===== src/rtl/seg7_scan_ctrl.sv =====
// seg7_scan_ctrl
// Memory-mapped scan controller for a multiplexed 7-segment display bank.
// NUM_DIGITS hex digits share one set of segment lines; each digit owns a
// slot of 16 PWM phase ticks.  Per-digit blink, 16-level brightness and
// leading-zero blanking gate the lit decision, which is registered onto the
// active-low anode/segment outputs.
//
// Bus handshake: write_enable and read_enable are single-cycle strobes
// sampled on the rising clock edge.  A write updates the addressed register
// on that edge.  A read loads read_data on that edge with the register value
// as it was before the edge, so a same-cycle write+read to one address
// returns the old contents.  read_data holds between reads.

module seg7_scan_ctrl #(
  parameter int NUM_DIGITS   = 8,
  parameter int PRESCALE     = 97,
  parameter int BLINK_FRAMES = 64
) (
  input  logic                  clock,
  input  logic                  reset,
  input  logic                  write_enable,
  input  logic                  read_enable,
  input  logic [2:0]            address,
  input  logic [15:0]           write_data_in,
  output logic [15:0]           read_data,
  output logic [NUM_DIGITS-1:0] enable,
  output logic [7:0]            value
);

  // Counter widths; a width of at least 1 keeps PRESCALE=1 / BLINK_FRAMES=1 legal.
  localparam int PW = (PRESCALE > 1) ? $clog2(PRESCALE) : 1;
  localparam int FW = (BLINK_FRAMES > 1) ? $clog2(BLINK_FRAMES) : 1;

  localparam logic [PW-1:0]         PCNT_LOAD = PW'(PRESCALE - 1);
  localparam logic [FW-1:0]         FCNT_LAST = FW'(BLINK_FRAMES - 1);
  localparam logic [2:0]            IDX_LAST  = 3'(NUM_DIGITS - 1);
  localparam logic [NUM_DIGITS-1:0] DIG_ONE   = NUM_DIGITS'(1);

  // Register file
  logic [15:0] r_data_lo;
  logic [15:0] r_data_hi;
  logic [15:0] r_ctrl;
  logic [12:0] r_mode;

  // Scan state
  logic [PW-1:0] r_pcnt;
  logic [3:0]    r_ph;
  logic [2:0]    r_idx;
  logic [FW-1:0] r_fcnt;
  logic          r_blink_ph;

  // Combinational decode
  logic        w_tick;
  logic        w_slot_end;
  logic        w_frame_end;
  logic [31:0] w_data_all;
  logic [3:0]  w_nib;
  logic [7:0]  w_dig_en;
  logic [7:0]  w_dp_on;
  logic [7:0]  w_blink_mask;
  logic [3:0]  w_bright;
  logic        w_lzb;
  logic [8:0]  w_zero_from;
  logic        w_lz_blank;
  logic        w_lit;
  logic [15:0] w_rd_mux;
  logic        w_unused_addr0;

  assign w_unused_addr0 = address[0];

  assign w_data_all   = {r_data_hi, r_data_lo};
  assign w_dig_en     = r_ctrl[15:8];
  assign w_dp_on      = r_ctrl[7:0];
  assign w_blink_mask = r_mode[7:0];
  assign w_bright     = r_mode[11:8];
  assign w_lzb        = r_mode[12];

  assign w_tick      = (r_pcnt == '0);
  assign w_slot_end  = w_tick && (r_ph == 4'hF);
  assign w_frame_end = w_slot_end && (r_idx == IDX_LAST);

  assign w_nib = w_data_all[{r_idx, 2'b00} +: 4];

  // 7-segment font, bit 6 = CA ... bit 0 = CG, active-low.
  function automatic logic [6:0] font(input logic [3:0] nib);
    logic [6:0] seg;
    case (nib)
      4'h0: seg = 7'h01;
      4'h1: seg = 7'h4F;
      4'h2: seg = 7'h12;
      4'h3: seg = 7'h06;
      4'h4: seg = 7'h4C;
      4'h5: seg = 7'h24;
      4'h6: seg = 7'h20;
      4'h7: seg = 7'h0F;
      4'h8: seg = 7'h00;
      4'h9: seg = 7'h04;
      4'hA: seg = 7'h08;
      4'hB: seg = 7'h60;
      4'hC: seg = 7'h31;
      4'hD: seg = 7'h42;
      4'hE: seg = 7'h30;
      default: seg = 7'h38;
    endcase
    return seg;
  endfunction

  // w_zero_from[i] = every driven nibble at position i and above is zero.
  always_comb begin
    w_zero_from = '1;
    for (int i = 7; i >= 0; i--) begin
      if (i < NUM_DIGITS) begin
        w_zero_from[i] = w_zero_from[i+1] && (w_data_all[i*4 +: 4] == 4'h0);
      end
    end
  end

  assign w_lz_blank = w_lzb && (r_idx != 3'd0) && w_zero_from[r_idx];

  assign w_lit = w_dig_en[r_idx] &&
                 (r_ph <= w_bright) &&
                 !(r_blink_ph && w_blink_mask[r_idx]) &&
                 !w_lz_blank;

  // Read-back mux; MODE bits 15:13 are not stored and read as zero.
  always_comb begin
    w_rd_mux = '0;
    case (address[2:1])
      2'd0:    w_rd_mux = r_data_lo;
      2'd1:    w_rd_mux = r_data_hi;
      2'd2:    w_rd_mux = r_ctrl;
      default: w_rd_mux = {3'b000, r_mode};
    endcase
  end

  // Register writes from the bus.
  always_ff @(posedge clock) begin
    if (reset) begin
      r_data_lo <= '0;
      r_data_hi <= '0;
      r_ctrl    <= '0;
      r_mode    <= '0;
    end else if (write_enable) begin
      case (address[2:1])
        2'd0:    r_data_lo <= write_data_in;
        2'd1:    r_data_hi <= write_data_in;
        2'd2:    r_ctrl    <= write_data_in;
        default: r_mode    <= write_data_in[12:0];
      endcase
    end
  end

  // Read data register: loads pre-edge register contents, holds otherwise.
  always_ff @(posedge clock) begin
    if (reset) begin
      read_data <= '0;
    end else if (read_enable) begin
      read_data <= w_rd_mux;
    end
  end

  // Prescaler: counts down and reloads, producing one PWM phase tick per wrap.
  always_ff @(posedge clock) begin
    if (reset) begin
      r_pcnt <= PCNT_LOAD;
    end else if (w_tick) begin
      r_pcnt <= PCNT_LOAD;
    end else begin
      r_pcnt <= r_pcnt - 1'b1;
    end
  end

  // Phase and digit index: 16 phases per slot, idx wraps at the last digit.
  always_ff @(posedge clock) begin
    if (reset) begin
      r_ph  <= 4'd0;
      r_idx <= 3'd0;
    end else if (w_tick) begin
      r_ph <= r_ph + 4'd1;
      if (w_slot_end) begin
        r_idx <= (r_idx == IDX_LAST) ? 3'd0 : r_idx + 3'd1;
      end
    end
  end

  // Blink timebase: toggles blink phase every BLINK_FRAMES completed frames.
  always_ff @(posedge clock) begin
    if (reset) begin
      r_fcnt     <= '0;
      r_blink_ph <= 1'b0;
    end else if (w_frame_end) begin
      if (r_fcnt == FCNT_LAST) begin
        r_fcnt     <= '0;
        r_blink_ph <= ~r_blink_ph;
      end else begin
        r_fcnt <= r_fcnt + 1'b1;
      end
    end
  end

  // Registered display outputs: one anode low with its glyph, or all dark.
  always_ff @(posedge clock) begin
    if (reset) begin
      enable <= '1;
      value  <= 8'hFF;
    end else if (w_lit) begin
      enable <= ~(DIG_ONE << r_idx);
      value  <= {font(w_nib), ~w_dp_on[r_idx]};
    end else begin
      enable <= '1;
      value  <= 8'hFF;
    end
  end

endmodule


===== config.mk =====
export PLATFORM = asap7
export DESIGN_NAME = seg7_scan_ctrl
export DESIGN_NICKNAME = d
export VERILOG_FILES = /design/src/rtl/seg7_scan_ctrl.sv
export SDC_FILE = /design/constraint.sdc
export NUM_CORES = 1
export LEC_CHECK = 0
export BUFFER_PORTS_ARGS = -buffer_cell BUFx2_ASAP7_75t_R
export CAP_MARGIN = 20
export CORE_ASPECT_RATIO = 0.8
export CORE_MARGIN = 1
export CORE_UTILIZATION = 54
export CORNER = BC
export DETAILED_ROUTE_END_ITERATION = 16
export MAX_ROUTING_LAYER = M5
export PLACE_DENSITY = 0.82
export SLEW_MARGIN = 10
export SYNTH_ARGS = -nofsm -noshare
export SYNTH_HDL_FRONTEND = slang
export SYNTH_SLANG_ARGS = --single-unit

===== constraint.sdc =====
# times in ps, capacitances in fF
create_clock -name clock -period 220 [get_ports clock]
set_input_delay 11 -clock clock [delete_from_list [all_inputs] [get_ports clock]]
set_output_delay 11 -clock clock [all_outputs]
set_load 0.5 [all_outputs]

Word level (Yosys, flattened, before mapping)

Memory sizes are Yosys's and may differ from the RTL's. A register that Yosys moved wholly into a read port is not among the register bits.
Cells that the tools add are included.

Flip-flop bits (word level): 114
Bits in read-only memories: 112
Word-level logic and storage cells: 80
Latch bits: 0
Output and inout bits: 32
RAM bits: 0
Bits of input ports: 23
Memories kept: 1

Memory list:

| name            | words | width | rd ports | clocked after memory_dff | write ports | RTL line | source |
|---|---|---|---|---|---|---|---|
| (no name shown) | 16    | 7     | 1        | 1                        | 0           | 87       | `case (nib)` |

Add/subtract/negate cells: 4
Reduce and logical (&&, ||, !) cells: 37
Div/mod/pow operators: 0
Shifts and indexed selects: 2
Multiplexer cells: 11
Bitwise logic cells: 5
Equality and inequality tests: 5
Multipliers: 0
Magnitude comparators: 3

Operator list:

| operator              | count |
|---|---|
| $pmux W16 S3          | 1 |
| $logic_not A4 Y1      | 8 |
| $shiftx A32 B6 Y4     | 1 |
| $logic_and A1 B1 Y1   | 15 |
| $bmux W1 S3           | 4 |
| $reduce_and A2 Y1     | 6 |
| $not A8 Y8            | 1 |
| $shl A1 B3 Y8 const A | 1 |
| $logic_not A7 Y1      | 1 |
| $sub A7 B1 Y7 const B | 1 |
| $add A6 B1 Y6 const B | 1 |
| $eq A6 B6 Y1 const B  | 1 |
| $mux W6               | 1 |
| $lt A3 B5 Y1 const B  | 1 |
| $add A4 B1 Y4 const B | 1 |
| $eq A4 B4 Y1 const B  | 1 |
| $le A4 B4 Y1          | 1 |
| $lt A3 B4 Y1 const B  | 1 |
| $mux W1               | 4 |
| $not A1 Y1            | 4 |
| $reduce_or A2 Y1      | 2 |
| $add A3 B1 Y3 const B | 1 |
| $eq A3 B3 Y1 const B  | 1 |
| $mux W3               | 1 |
| other kinds (6)       | 7 |

Depth between registers and ports, before layout

Gate-level depths: netlist of run 1.

Depth in word-level cells: 15
Gate-level depth with buffers: 9
Depth with buffers taken out: 6

Worst setup path before layout of run 1

No wires, ideal clock.

Path kind: register to register
Start: reg r_idx[0]
End: reg value[4]
Path buffers: 1
Period minus slack after synthesis: 214.1 ps
Path slack: 5.9 ps
Required time: 204.7 ps
Data arrival time: 198.7 ps
Library setup time: 15.3 ps
Stages on the path, launching flop included: 8
Cells stage by stage: DFFHQNx1 > INVx1 > BUFx2 > OA211x2 > OR3x1 > NAND2x1 > XNOR2x2 > AO221x1

Cells in the longest elaborated chain, start to end: 8
Elaborated cells between the ends (all ways): 18
Those cells by class: shift: 1; mux: 6; bitwise: 1; reduce/logical: 10

Ends and longest elaborated chain:

| item                              | RTL line | source |
|---|---|---|
| start, declared                   | 48       | `logic [2:0] r_idx;` |
| start signal, assigned            | 181      | `r_idx <= (r_idx == IDX_LAST) ? 3'd0 : r_idx + 3'd1;` |
| $bmux W1 S3                       | 122      | `!(r_blink_ph && w_blink_mask[r_idx]) &&` |
| $mux W1 (implied by the code)     | 122      |  |
| $logic_and A1 B1 Y1               | 122      |  |
| $logic_not A1 Y1                  | 122      |  |
| $logic_and A1 B1 Y1               | 121      | `(r_ph <= w_bright) &&` |
| $logic_and A1 B1 Y1               | 122      |  |
| $not A1 Y1 (no source line)       | --       |  |
| $reduce_or A2 Y1 (no source line) | --       |  |
| end, declared                     | 27       | `output logic [7:0] value` |

Several ways; a longest one is shown, not always the timed one. The select of a mux whose other input is x is not followed.
A chain may end at the register's enable or synchronous reset.

Worst setup path after layout of run 1

Start: reg r_idx[1]
End: reg value[6]

Same word-level chain as after synthesis.

==> flow_summary.toml, run 1 <==
[status]
violations = "setup timing"
outcome = "finished with violations"

[global_route]
grt_util_m4_pct = 3.75
grt_pass1_wl_um = 3060
m2_usage_pct = 26.1
globalRouteTotalUtil_pct = 14.6
gr-total-overflow = 0
grt_pass1_vias = 6085
grt.m3_usage_pct = 22.0
busiest_layer = "M2"
grt_start_max_net_pins = 94

[cells_and_area]
diodes = 0
design_area_um2 = 104
nNetsFinal = 829
final_util_pct = 67.3
fillerInstances = 702
syn2layout_area_growth_pct = 22.9
drive_gt1_share_pct = 49.6

[sta]
finalMaxSlewViolations = 0
setup_violations = 13
setup_ws_ps = -9.22
fin_crit_sh_pct = 104
clock_skew_ps = 7.27
tns_ps = -66.4
fmax_mhz = 4360
fin_hold_ws_ps = 2.76
rsz0062_at_grt = "yes"
slew_headroom_pct = 35.9
period_minus_slack_ps = 229
tightest_slew_ps = 205
finalHoldViolations = 0

[power]
p_per_area_nw_per_um2 = 21400
static-leakage-power_nw = 73.2
ir_drop_mv = 8.15

[yosys]
ys.flop_type = "DFFHQNx1"
syn-instance-count = 651
syn-num-nets = 674
syn_area_um2 = 84.4
ys_warn_count = 1
synth.ff_latch_count = 114
synth_cell_type_count = 39
seq_area_frac_synth_pct = 39.4
synthArstFlopShare_pct = 0
synth.avg_cell_area_um2 = 0.130

[drt]
drt_drc_violations_left = 0
vias_per_cell = 7.55
drtIter0Drc = 299
vias = 6805
wl_per_cell_um = 2.17
routed_wirelength_um = 1960
drtAntennaViolNets = 0
dr.pass1.iters = 4

[critical_path]
critPathTopFamily = "compound AO/OA/AOI/OAI gates"
crit_arrival_ps = 286
slowest_delay_ps = 47
cp.required_ps = 277
cp-end-kind = "flip-flop"
path_cells = "BUFx6f -> BUFx6f -> NAND2x1 -> OA211x2 -> OR3x2 -> OA211x2 -> AO21x1 -> AO221x1"
critical_path_class = "reg -> reg"
crit_buf_inv = 2
crit_slowest_cell = "DFFHQNx1"
critical_path.max_fanout = 12
cp-start-kind = "flip-flop"

[floorplanning]
num_rows = 41
initial_core_util_pct = 54.7
io_pins = 55
die_h_um = 13.2
fp.dieArea_um2 = 211
fp.dieW_um = 16.0
core_area_um2 = 154

[hold_path]
hold_class = "in -> reg"

[clock_network]
clkSinkCount = 114
htree_levels = 4
cts_made_buffers = 17
cts_root_buf = "BUFx4"
path_clk_slew_ps = 12
clock_latency_ps = 66
clockBufferDepth = 2
cts_tree = "done"

[placed_design]
pre_cts_ws_ps = -7.12
io_buffers = 53
dp_hpwl_um = 1340
gp_congestion = 0.662
postPlaceCellArea_um2 = 92.3

[job]
drv_cap = 0
-- what timing repair did --
action / in CTS / in global routing
gates resized for setup: 4 / 3
pin swaps: 1 / 4
setup buffers: 4 / 1
setup endpoints to repair: 9 / 16
endpoints found under the hold margin: 64 / 3
hold buffers: 67 / 1
-- synthesized netlist by cell type (8+ instances only) --
master    instances  area share [%]
AND2x2           32             3.3
AND3x1           16             1.7
AND4x1            9             1.1
AO21x1           30             3.1
BUFx2            40             3.5
DFFHQNx1        114              39
INVx1            66             3.4
NAND2x1         110              11
NOR2x1            9            0.93
OA211x2         106              15
OA222x2          13             2.7
OR2x2             9            0.93
OR3x1            28             2.9
OR4x1             8            0.97
XNOR2x2           8             1.5
-- worst reg2reg max path: stages, from the launching register on --
cell and delay, ps:
DFFHQNx1 47, BUFx6f 23, BUFx6f 19, NAND2x1 6, OA211x2 27, OR3x2 32, OA211x2 32, AO21x1 15
AO221x1 20
-- layer usage --
| metal | wire (um) | vias to the layer above |
|---|---|---|
| M3 | 957 | 513 |
| M7 | 0 | - |
| M5 | 45 | 0 |
| M6 | 0 | 0 |
| M2 | 742 | 3619 |
| M1 | - | 2608 |
| M4 | 210 | 65 |
-- power by group --
part	switching [mW]	leakage, nW	internal [mW]	total [mW]
combinational	0.131	49.9	0.170	0.301
clock	0.369	5.47	0.683	1.05
sequential	0.0361	17.9	0.835	0.871
total	0.536	73.2	1.69	2.22
-- cell usage in the layout, fill, tap and decap left out, types with 9 or more instances in the layout --
| cell type | n |
|---|---|
| INVx1 | 66 |
| AO21x1 | 30 |
| AND4x1 | 9 |
| BUFx2 | 123 |
| NOR2x1 | 9 |
| OA211x2 | 106 |
| AND3x1 | 16 |
| NAND2x1 | 108 |
| OA222x2 | 13 |
| AND2x2 | 32 |
| OR2x2 | 9 |
| OR3x1 | 25 |
| DFFHQNx1 | 114 |
| BUFx10 | 16 |
| BUFx3 | 55 |
| BUFx6f | 11 |
-- worst paths after layout --
check	startpoint	end	slack, ps	cells after the start
setup reg to reg	r_idx[1]$_SDFFE_PP0P_	value[6]$_SDFF_PP1_	-9	8
hold / removal	read_enable	read_data[8]$_SDFFE_PP0P_	3	2
setup / recovery	r_idx[1]$_SDFFE_PP0P_	value[6]$_SDFF_PP1_	-9	8
hold reg to reg	r_fcnt[0]$_SDFFE_PP0P_	r_fcnt[0]$_SDFFE_PP0P_	37	1
-- through the flow --
stage,cells,power [mW]
6_report,901,2.22
5_1_grt,901,2.27
4_1_cts,900,2.22
3_5_place_dp,797,1.16
3_3_place_gp,797,1.16
2_1_floorplan,651,1.10
-- cell type report --
cell class,instances,area [um2],share of cell area [%]
inverters,67,2.95,2.84
well taps,82,2.39,2.30
clock inverters,8,0.714,0.689
flip-flops and latches,114,33.2,32.0
repair buffers,186,15.2,14.6
clock buffers,24,5.13,4.95
multi-input cells,420,44.2,42.6
-- cells by family after synthesis --
logic type | after synthesis | synth area share, %
AOI/OAI and AO/OA | 179 | 25.5
xor gates and xnor gates | 9 | 1.71
adders and majority gates | 1 | 0.155
buffers and inverters | 117 | 8.47
DFF | 114 | 39.4
and+or+nand+nor | 231 | 24.8
-- state kept, by name, summed over array words and instances, names as in the netlist --
signal,count
r_ctrl,16
r_data_hi,16
r_data_lo,16
read_data,16
r_mode,13
enable,8
value,8
r_pcnt,7
r_fcnt,6
r_ph,4
r_idx,3
r_blink_ph,1
Note: power is estimated with default switching activity, not from simulation.
==> run 2, diff against run 1 <==
CORE_UTILIZATION = 55   (was 54)
PLACE_DENSITY = 0.8   (was 0.82)
clock period = 243 ps   (was 220 ps; I/O delays follow)
==> flow_summary.toml, run 2 (synthesis results as in run 1) <==
[drt]
top_layer_used = "M5"
wl_m3_um = 920
wl_m2_um = 681
drt_drc_violations_left = 0
wl_per_cell_um = 2.19
drtIter0Drc = 294
routed_wirelength_um = 1870
dr.pass1.iters = 5
drtAntennaViolNets = 0
vias_per_cell = 7.62
m4_length_um = 218
vias = 6491

[sta]
tns_ps = 0
slew_headroom_pct = 50.8
rsz0062_at_grt = "no"
period_minus_slack_ps = 238
setup_violations = 0
finalMaxSlewViolations = 0
fmax_mhz = 4200
fin_crit_sh_pct = 98.1
tightest_slew_ps = 157
setup_ws_ps = 4.63
clock_skew_ps = 4.41
finalHoldViolations = 0
fin_hold_ws_ps = 3.42

[placed_design]
pre_cts_ws_ps = 2.72
gp_congestion = 0.678
postPlaceCellArea_um2 = 88.5
io_buffers = 53
placed_cells = 756
dp_hpwl_um = 1280

[global_route]
grt_start_max_net_pins = 94
grt_pass1_wl_um = 2940
globalRouteTotalUtil_pct = 14.7
grt_pass1_vias = 5875
gr-total-overflow = 0

[status]
outcome = "finished, final reports clean"

[floorplanning]
initial_core_util_pct = 56.7
fp.dieArea_um2 = 207
num_rows = 40
io_pins = 55
die_h_um = 13.1
core_area_um2 = 149
fp.dieW_um = 15.8

[clock_network]
cts_made_buffers = 17
path_clk_slew_ps = 11
cts_setup_buffers = 0
clockBufferDepth = 2
clock_latency_ps = 63
clkSinkCount = 114
htree_levels = 4
cts_root_buf = "BUFx4"
cts_tree = "done"

[critical_path]
cp.required_ps = 300
cp-start-kind = "flip-flop"
crit_arrival_ps = 296
cp-end-kind = "flip-flop"
critical_path_class = "reg -> reg"
critical_path.max_fanout = 36
rr_worst_depth = 7

[power]
totalPowerFinal_mw = 2.03
ir_drop_mv = 8.29
p_per_area_nw_per_um2 = 20500
static-leakage-power_nw = 66.5

[cells_and_area]
syn2layout_area_growth_pct = 17.7
nNetsFinal = 782
drive_gt1_share_pct = 46.0
layoutNonFillerInstCount = 852
final_common_cell = "BUFx2"
layout_common_cells = "BUFx2 (118), DFFHQNx1 (114), NAND2x1 (110)"
final_util_pct = 66.8
design_area_um2 = 99.3
diodes = 0

[job]
drv_cap = 0

[hold_path]
hold_class = "in -> reg"
whs_path_depth = 5
-- run 2: cell types whose count changed in the layout (fill, tap and decap cells not counted), sizes merged --
cell	previous run	this run
BUF	210	163
-- run 2: path summary, 6_finish.rpt --
kind                     startpoint                     end  slack, ps
min                           reset    r_ph[2]$_SDFFE_PP0P_          3
max reg2reg   r_idx[1]$_SDFFE_PP0P_     value[1]$_SDFF_PP1_          5
max           r_idx[1]$_SDFFE_PP0P_     value[1]$_SDFF_PP1_          5
min reg2reg  r_fcnt[0]$_SDFFE_PP0P_  r_fcnt[0]$_SDFFE_PP0P_         36
-- run 2: final cells by class --
cell class	instances	area, um2
clock inverters	8	0.656
multi-input cells	420	44.0
repair buffers	139	10.7
inverters	67	2.95
flip-flops and latches	114	33.2
clock buffers	24	5.45
fillers	729	49.4
well taps	80	2.33
-- run 2: worst max-delay path, stage by stage (launching register included) --
cell	delay [ps]
DFFHQNx1	44
BUFx6f	25
NAND2x1	9
OA211x2	27
OR3x1	36
OA211x2	40
AND2x2	18
AO221x1	22
-- run 2: what timing repair did --
| item | in CTS | in global routing |
|---|---|---|
| resized for setup | 0 | 1 |
| setup endpoints to repair | 0 | 5 |
| hold buffers | 61 | 3 |
| hold endpoints to repair | 64 | 4 |
-- run 2: report_power, final --
part           switching, mW  total (mW)  internal [mW]
Clock                  0.330       0.989          0.659
Sequential            0.0349       0.791          0.756
Combinational          0.111       0.252          0.142
Total                  0.476        2.03           1.56
-- run 2: per-layer routing --
metal | GRT usage [%] | up-vias
M1 | - | 2514
M2 | 26.2 | 3425
M3 | 22.3 | 495
M4 | 3.41 | 57
M5 | 3.11 | 0
M6 | - | 0
M7 | - | -
==> run 3, diff against run 2 <==
CELL_PAD_IN_SITES_DETAIL_PLACEMENT = 0   (was default)
CELL_PAD_IN_SITES_GLOBAL_PLACEMENT = 1   (was default)
CORE_UTILIZATION = 48   (was 55)
PLACE_DENSITY = 0.86   (was 0.8)
==> flow_summary.toml, run 3 (synthesis results as in run 1) <==
[cells_and_area]
diodes = 0
layout_common_cells = "BUFx2 (116), DFFHQNx1 (114), NAND2x1 (110)"
syn2layout_area_growth_pct = 17.1
drive_gt1_share_pct = 46.0
final_common_cell = "BUFx2"
nNetsFinal = 780

[critical_path]
crit_slowest_cell = "DFFHQNx1"
path_cells = "BUFx6f -> OR2x2 -> OA211x2 -> AO21x1 -> OA21x2 -> OR4x2 -> OR4x1"
cp-end-kind = "flip-flop"
timing.rr.start = "r_idx[1]$_SDFFE_PP0P_"
critical_path_class = "reg -> reg"
rr_worst_depth = 7
worst_r2r_endpoint = "enable[6]$_SDFF_PP1_"
crit_arrival_ps = 298
crit_buf_inv = 1
slowest_delay_ps = 45
cp-startpoint = "r_idx[1]$_SDFFE_PP0P_"
critical_path.max_fanout = 31
cp.required_ps = 299
r2r_slack_ps = 1
cp-start-kind = "flip-flop"
critPathTopFamily = "simple AND/OR/NAND/NOR gates"

[job]
drv_cap = 0

[clock_network]
htree_levels = 4
clkSinkCount = 114
cts_made_buffers = 17
cts_root_buf = "BUFx4"
cts_setup_buffers = 0
path_clk_slew_ps = 10
cts_tree = "done"
clock_latency_ps = 61
clockBufferDepth = 2

[placed_design]
io_buffers = 53
dp_hpwl_um = 1310
gp_congestion = 0.681

[sta]
rsz0062_at_grt = "no"
setup_violations = 0
slew_headroom_pct = 45.0
fin_hold_ws_ps = 2.33
fin_crit_sh_pct = 99.5
fmax_mhz = 4140
period_minus_slack_ps = 242
finalHoldViolations = 0
tightest_slew_ps = 176
clock_skew_ps = 3.21
finalMaxSlewViolations = 0

[drt]
wl_m3_um = 879
top_layer_used = "M5"
wl_per_cell_um = 2.17
routed_wirelength_um = 1850
m4_length_um = 168
dr.pass1.iters = 4
drtIter0Drc = 158
wl_m2_um = 772
vias = 6385
drt_drc_violations_left = 0
vias_per_cell = 7.47
drtAntennaViolNets = 0

[floorplanning]
io_pins = 55
die_h_um = 13.9
core_area_um2 = 172
num_rows = 43
initial_core_util_pct = 49.1
fp.dieArea_um2 = 233
fp.dieW_um = 16.8

[power]
totalPowerFinal_mw = 1.95
sw_frac_of_total_pct = 23.2
p_int_mw = 1.50
static-leakage-power_nw = 65.8
p_per_area_nw_per_um2 = 19700
pwr-share-clk_pct = 46.4
p_comb_share_pct = 12.9
switching_power_uw = 453
seq_power_share_pct = 40.6
ir_drop_mv = 8.21

[global_route]
grt_pass1_vias = 5775
grt_pass1_wl_um = 2930
grt_start_max_net_pins = 94
globalRouteTotalUtil_pct = 12.7
gr-total-overflow = 0

[hold_path]
worstHoldStart = "write_data_in[10]"
hold_class = "in -> reg"
whs_path_depth = 4
hold_end = "r_ctrl[10]$_SDFFE_PP0P_"

[status]
outcome = "finished, final reports clean"
-- run 3: what timing repair did --
action / 4_1_cts / 5_1_grt
hold endpoints to repair: 64 / 3
hold buffers: 61 / 1
setup endpoints to repair: 0 / 11
resized for setup: 0 / 3
-- run 3: power by group through the flow --
stage / logic (mW) / registers, mW / clock network [mW]
2_1_floorplan: 0.189 / 0.806 / 0
3_5_place_dp: 0.229 / 0.811 / 0
6_report: 0.252 / 0.792 / 0.905
5_1_grt: 0.263 / 0.793 / 0.937
3_3_place_gp: 0.226 / 0.811 / 0
4_1_cts: 0.251 / 0.791 / 0.911
-- run 3: stage by stage --
| step | instance area, um2 | setup slack, ps | utilization [%] | TNS [ps] | instances |
|---|---|---|---|---|---|
| 2_1_floorplan | 84.4 | 28.9 | - | 0 | 651 |
| 3_3_place_gp | 88.7 | 1.59 | 51.6 | 0 | 762 |
| 3_5_place_dp | 88.7 | -2.20 | 51.6 | -3.18 | 762 |
| 4_1_cts | 98.7 | 1.67 | 57.4 | 0 | 854 |
| 5_1_grt | 98.8 | 1.71 | 57.5 | 0 | 855 |
| 6_report | 98.8 | 1.29 | 57.5 | 0 | 855 |
-- run 3: area by class of cell --
| cell class | count | area (um2) |
|---|---|---|
| Clock buffer | 26 | 5.16 |
| Clock inverter | 5 | 0.394 |
| Tap cell | 86 | 2.51 |
| Inverter | 67 | 2.96 |
| Fill cell | 864 | 73.0 |
| Timing Repair Buffer | 137 | 10.5 |
| Sequential cell | 114 | 33.2 |
| Multi-Input combinational cell | 420 | 44.0 |
-- run 3: worst max path at each step --
stage / endpoint / slack (ps) / depth (start not counted)
floorplan: value[4]$_SDFF_PP1_ / 29 / 7
global placement: enable[5]$_SDFF_PP1_ / 2 / 7
detailed placement: value[1]$_SDFF_PP1_ / -2 / 6
CTS: value[1]$_SDFF_PP1_ / 2 / 6
global route: enable[6]$_SDFF_PP1_ / 2 / 7
finish: enable[6]$_SDFF_PP1_ / 1 / 7
-- run 3: per-layer routing --
metal  up-vias  track usage, %
M5           0            1.95
M3         384            18.5
M6           0               -
M7           -               -
M1        2509               -
M4          36            3.24
M2        3456            24.0
-- run 3: worst register-to-register path: stages (launching register included) --
cell      delay (ps)
DFFHQNx1          45
BUFx6f            25
OR2x2             33
OA211x2           25
AO21x1            16
OA21x2            17
OR4x2             45
OR4x1             32
